[src/rtl/if_instr_fifo_pkg.sv]
// Shared fetch-queue types and constants for the IF stage.
package if_instr_fifo_pkg;

  typedef struct packed {
    logic [31:0] pc;
    logic [31:0] instr;
    logic        adel;
  } IFQ_Entry_t;

  localparam int unsigned IFQ_DEPTH = 4;
  localparam logic [31:0] NOP_WORD  = 32'b0;

endpackage

[src/rtl/if_instr_fifo.sv]
// First-word fall-through prefetch queue between I-cache read data and the IF/ID register.
// A flush discards the queue contents and any push or pop in the same cycle.
module if_instr_fifo
  import if_instr_fifo_pkg::*;
#(
  parameter int unsigned DEPTH = IFQ_DEPTH
) (
  input  logic        clk,
  input  logic        rst,
  input  logic        IF_Flush,
  input  logic        Cache_Valid,
  input  logic [31:0] Cache_PC,
  input  logic [31:0] Cache_Instr,
  input  logic        Cache_AdEL,
  output logic        Fifo_Full,
  input  logic        ID_Wr,
  output logic        IF_Valid,
  output logic [31:0] IF_PC,
  output logic [31:0] IF_Instr,
  output logic        IF_AdEL
);

  localparam int unsigned PTR_W = $clog2(DEPTH);
  localparam logic [PTR_W-1:0] PTR_ONE  = PTR_W'(1);
  localparam logic [PTR_W:0]   CNT_ONE  = (PTR_W + 1)'(1);
  localparam logic [PTR_W:0]   CNT_FULL = (PTR_W + 1)'(DEPTH);

  IFQ_Entry_t       mem [DEPTH];
  IFQ_Entry_t       head;
  logic [PTR_W-1:0] rd_ptr;
  logic [PTR_W-1:0] wr_ptr;
  logic [PTR_W:0]   count;
  logic             push;
  logic             pop;

  // Full comes only from the registered count, so a same-cycle pop never admits a push.
  assign Fifo_Full = (count == CNT_FULL);
  assign IF_Valid  = (count != '0);
  assign push      = Cache_Valid && !Fifo_Full && !IF_Flush;
  assign pop       = ID_Wr && IF_Valid && !IF_Flush;

  always_ff @(posedge clk or posedge rst) begin
    if (rst) begin
      rd_ptr <= '0;
      wr_ptr <= '0;
      count  <= '0;
    end else if (IF_Flush) begin
      rd_ptr <= '0;
      wr_ptr <= '0;
      count  <= '0;
    end else begin
      if (push) wr_ptr <= wr_ptr + PTR_ONE;
      if (pop)  rd_ptr <= rd_ptr + PTR_ONE;
      case ({push, pop})
        2'b10:   count <= count + CNT_ONE;
        2'b01:   count <= count - CNT_ONE;
        default: count <= count;
      endcase
    end
  end

  always_ff @(posedge clk) begin
    if (push) mem[wr_ptr] <= '{pc: Cache_PC, instr: Cache_Instr, adel: Cache_AdEL};
  end

  always_comb begin
    head     = mem[rd_ptr];
    IF_PC    = '0;
    IF_Instr = NOP_WORD;
    IF_AdEL  = 1'b0;
    if (IF_Valid) begin
      IF_PC    = head.pc;
      IF_Instr = head.instr;
      IF_AdEL  = head.adel;
    end
  end

endmodule

[config.mk]
export PLATFORM = asap7
export DESIGN_NAME = if_instr_fifo
export DESIGN_NICKNAME = d
export VERILOG_FILES = /design/src/rtl/if_instr_fifo_pkg.sv /design/src/rtl/if_instr_fifo.sv
export SDC_FILE = /design/constraint.sdc
export NUM_CORES = 1
export LEC_CHECK = 0
export CAP_MARGIN = 20
export CORE_ASPECT_RATIO = 1.5
export CORE_MARGIN = 1
export CORE_UTILIZATION = 35
export CORNER = WC
export CTS_CLUSTER_SIZE = 25
export DETAILED_ROUTE_END_ITERATION = 10
export DONT_BUFFER_PORTS = 1
export PLACE_DENSITY = 0.64
export SYNTH_ARGS = -nofsm -noshare
export SYNTH_HDL_FRONTEND = slang
export SYNTH_SLANG_ARGS = --single-unit
export TNS_END_PERCENT = 5
[constraint.sdc]
# times in ps, capacitances in fF
create_clock -name clk -period 365 [get_ports clk]
set_input_delay 54.75 -clock clk [delete_from_list [all_inputs] [get_ports clk]]
set_output_delay 54.75 -clock clk [all_outputs]
set_load 3 [all_outputs]
Word level (Yosys, flattened, before mapping) --
Memories as Yosys holds them, arrays and structs flattened. Index checks and enable logic that the tools add are counted.
Word-level totals: register bits after elaboration 7, bits in writable memories 260, logic and storage cells 32, memories kept 1
Memories:
- mem | words 4, width 65, rd ports 1, clocked after memory_dff 0, write ports 1, line if_instr_fifo.sv:28 | IFQ_Entry_t mem [DEPTH];
Operators by class: $add $sub $neg 4, eq/ne operators 3, muxes and demuxes 11, reduce and logical (&&, ||, !) cells 10
Operators by type and width (count):
- 32-bit two-way mux | 2
- 2-bit two-way mux | 4
- 3-bit case mux with 2 select lines | 1
- 3-bit nonzero test | 2
- 2-bit by 1-bit adder with 2-bit output, second input constant | 2
- 1-bit logical AND | 4
- 2-bit nonzero test | 2
- 3-bit by 1-bit adder with 3-bit output, second input constant | 1
- 3-bit == test, second input constant | 1
- 1-bit two-way mux | 3
- 3-bit two-way mux | 1
- 3-bit by 1-bit subtractor with 3-bit output, second input constant | 1
- 2-bit by 1-bit == test with 1-bit output, second input constant | 1
- 2-bit == test, second input constant | 1
- 1-bit logical NOT | 2

Depth between registers and ports, before layout --
depth in word-level cells 7, mapped depth 8, mapped depth without buffers 4

Worst setup path before layout --
OpenSTA, ideal clock, no wires.
path type flip-flop to output port, from register count[0], to output port IF_PC[11], arrival time 341.0 ps, setup slack -30.7 ps, cell stages (with the launch flop) 6, buffers on the path 2, cells stage by stage DFFASRHQNx1 AND3x1 INVx1 BUFx2 BUFx2 OA21x2
On the way: word-level cells in the longest chain between the ends 2
RTL lines:
- from (decl) | line if_instr_fifo.sv:32 | logic [PTR_W:0] count;
- from (signal assigned) | line if_instr_fifo.sv:55 | 2'b10: count <= count + CNT_ONE;
- from (signal assigned) | line if_instr_fifo.sv:56 | 2'b01: count <= count - CNT_ONE;
- from (signal assigned) | line if_instr_fifo.sv:57 | default: count <= count;
- 3-bit nonzero test | line if_instr_fifo.sv:38 | assign IF_Valid = (count != '0);
- via IF_Valid | line if_instr_fifo.sv:17 | output logic IF_Valid,
- 32-bit two-way mux | line if_instr_fifo.sv:71 | if (IF_Valid) begin
- to (decl) | line if_instr_fifo.sv:18 | output logic [31:0] IF_PC,
The timed path passes the listed nets, and every way through them passes these cells.

Worst setup path in the final report --
from register rd_ptr[0], to output port IF_Instr[27]
On the way: word-level cells in the longest chain between the ends 2
RTL lines:
- from (decl) | line if_instr_fifo.sv:30 | logic [PTR_W-1:0] rd_ptr;
- from (signal assigned) | line if_instr_fifo.sv:53 | if (pop) rd_ptr <= rd_ptr + PTR_ONE;
- memory read 4 x 65 bit
- 32-bit two-way mux | line if_instr_fifo.sv:71
- to (decl) | line if_instr_fifo.sv:19 | output logic [31:0] IF_Instr,
Every way passes these cells.

==> run metrics <==
Max Cap Violations 0; I/O Pins 137; share of layout cells above drive strength 1 39.6%; root buffer cell BUFx8; setup_tns -9545 ps; Async SR Flop Fraction 2.62%; Mapped Area 188 um^2; Mapped Avg Cell Area 0.126 um^2; post-layout util 41.0%; antenna cells 0; Vias 13700; post-synth top area share 40.3%; Starting Density a little over a third; crit-path cells BUFx6f > BUFx10 > NAND2x1 > OA211x2 > OA21x2; final wirelength 4540 um; port buffer count 0; Tmin final 513 ps; most used flip-flop cell after synthesis DFFHQNx1; critical path's slowest cell DFFASRHQNx1; cts bufs inserted 16; Mapped Cells around 1500; Peak Freq 1950 MHz; Slew HR between 60 and 70%; Die Area approximately 640 um^2; setup ws final -148 ps; worst skew pair latency 121 ps; status finished with violations; number of H-tree levels 1; setup violators final 142; Worst EP required 310 ps; Post-DRT Antenna Nets 0; PD cells 11000 mW/mm^2; clk sink count approximately 270; GRT Total Usage 8.42%; Arr. time, crit path 458 ps; largest stage delay on the critical path between 100 and 150 ps; dpl ws -15.4 ps; post-placement cell area 194 um^2; routability cong. 0.560; main area contributors after synthesis DFFHQNx1 40%, OA21x2 11%, OA211x2 8.2%; Die X 20.9 um; core area 529 um^2; TritonCTS clock tree done; leakage 2650 nW; Synth top cells by count 260 x DFFHQNx1, 206 x INVx1, 198 x OA21x2, 137 x OR3x1, 133 x NAND2x1; post-route cell area 217 um^2; hold_ws 4.84 ps; warnings from Yosys 1; failing checks negative setup slack; Slew @ Worst Pin 124 ps; Worst Setup End Kind primary output; library cells used by synthesis 28; # rows 104; Final Max Slew Viols 0; WS Path Type reg -> out; placed cell count 1663; CTS Buffer Depth 3; Total Power 2.40 mW; HP Class in -> reg; CP startpoint kind flop; Nets 1751; first-pass GRT wire length slightly below 7000 um; gr ovfl total 0; most common cell in the netlist DFFHQNx1; crit share post-route 140%; Max FO, Critical Path 27; clock skew 9.78 ps; clock-pin slew on the worst setup and hold paths about 24 ps; vias in the first global route between 10000 and 15000; TritonRoute pass-1 iters 4; sequential share of the synthesized area between 40% and 50%; synthesis-stage register bit count 267; Layout Cells excl Fill 1899; area growth from synthesis to layout 15.5%; RSZ-0062 raised after global routing yes; area leader, netlist DFFHQNx1; DRC 0; maximum vdd ir drop 4.48 mV; Fin. Hold Viols 0; Die Span Y 30.4 um; WL per Instance 2.39 um; Iter 0 DRT Violations 297; vias per std cell 7.22; largest net degree at the start of global routing 38; DP Wirelength 2940 um
==> power breakdown <==
part / total (mW) / internal (mW) / switching (mW)
logic: 0.661 / 0.371 / 0.289
registers: 1.17 / 1.04 / 0.134
clock network: 0.564 / 0.311 / 0.252
==> sequential cells by signal (all words and copies together), names as in the netlist <==
name / count
count: 3
rd_ptr: 2
wr_ptr: 2
mem: 260
==> cell usage in the layout, fill, tap and decap left out, types with 7 or more instances in the layout <==
cell type and instances:
OA21x2 198, NAND2x1 133, INVx1 204, BUFx2 221, BUFx3 14, AO21x1 131, BUFx16f 14, TIEHIx1 7
BUFx6f 49, AOI21x1 129, OR3x1 137, OA211x2 132, DFFASRHQNx1 7, DFFHQNx1 260
==> layout make-up <==
type | count | area [um^2]
fill | 2546 | 312
multi-input combinational | 885 | 88.6
sequential | 267 | 78.5
timing repair buffer | 298 | 27.0
inverter | 206 | 9.08
clock buffer | 24 | 6.74
tap | 208 | 6.07
clock inverter | 4 | 0.875
tie | 7 | 0.306
==> worst max-delay path, delay by kind of cell (launching register included) <==
kind,cells,cell delay (ps)
flip-flops,1,105
AO/OA/AOI/OAI,2,101
AND/OR/NAND/NOR,1,18
buffers and inverters,2,100
==> cells by family (layout without fill, tap and decap cells) <==
kind of cell / count (synthesis) / in the layout / share of synthesized area (%)
AO/OA/AOI/OAI: 595 / 595 / 33.4
buffers and inverters: 343 / 532 / 11.1
AND/OR/NAND/NOR: 287 / 287 / 13.5
flip-flops: 267 / 267 / 41.7
XOR/XNOR: 3 / 3 / 0.256
other: 1 / 7 / 0.0233
==> worst paths after layout <==
| kind | end | cells past startpoint | from | slack, ps |
|---|---|---|---|---|
| min in group asynchronous | wr_ptr[0]$_DFFE_PP0P_ | 5 | rst | 23 |
| min | mem[1][20]$_DFFE_PP_ | 3 | Cache_Instr[19] | 5 |
| min reg2reg | mem[1][62]$_DFFE_PP_ | 2 | mem[1][62]$_DFFE_PP_ | 100 |
| max in group asynchronous | count[2]$_DFFE_PP0P_ | 5 | rst | 316 |
| max reg2reg | mem[2][37]$_DFFE_PP_ | 6 | count[1]$_DFFE_PP0P_ | -12 |
| max | IF_Instr[27] | 5 | rd_ptr[0]$_DFFE_PP0P_ | -148 |
==> repair_timing <==
item / in CTS / in global routing
setup endpoints to repair: 132 / 298
endpoints found under the hold margin: 274 / 2
pin swaps: 7 / 18
hold buffers: 206 / 1
resized for setup: 12 / 8
setup buffers: 1 / 0
==> layer usage <==
layer,track usage (%),vias to the layer above,wire length (um)
M7,0,-,0
M5,1.58,2,111
M1,-,5394,-
M6,0,0,0
M3,18.7,709,2340
M4,1.92,91,399
M2,18.3,7507,1680
No activity file was read; power rests on OpenSTA's default activity.
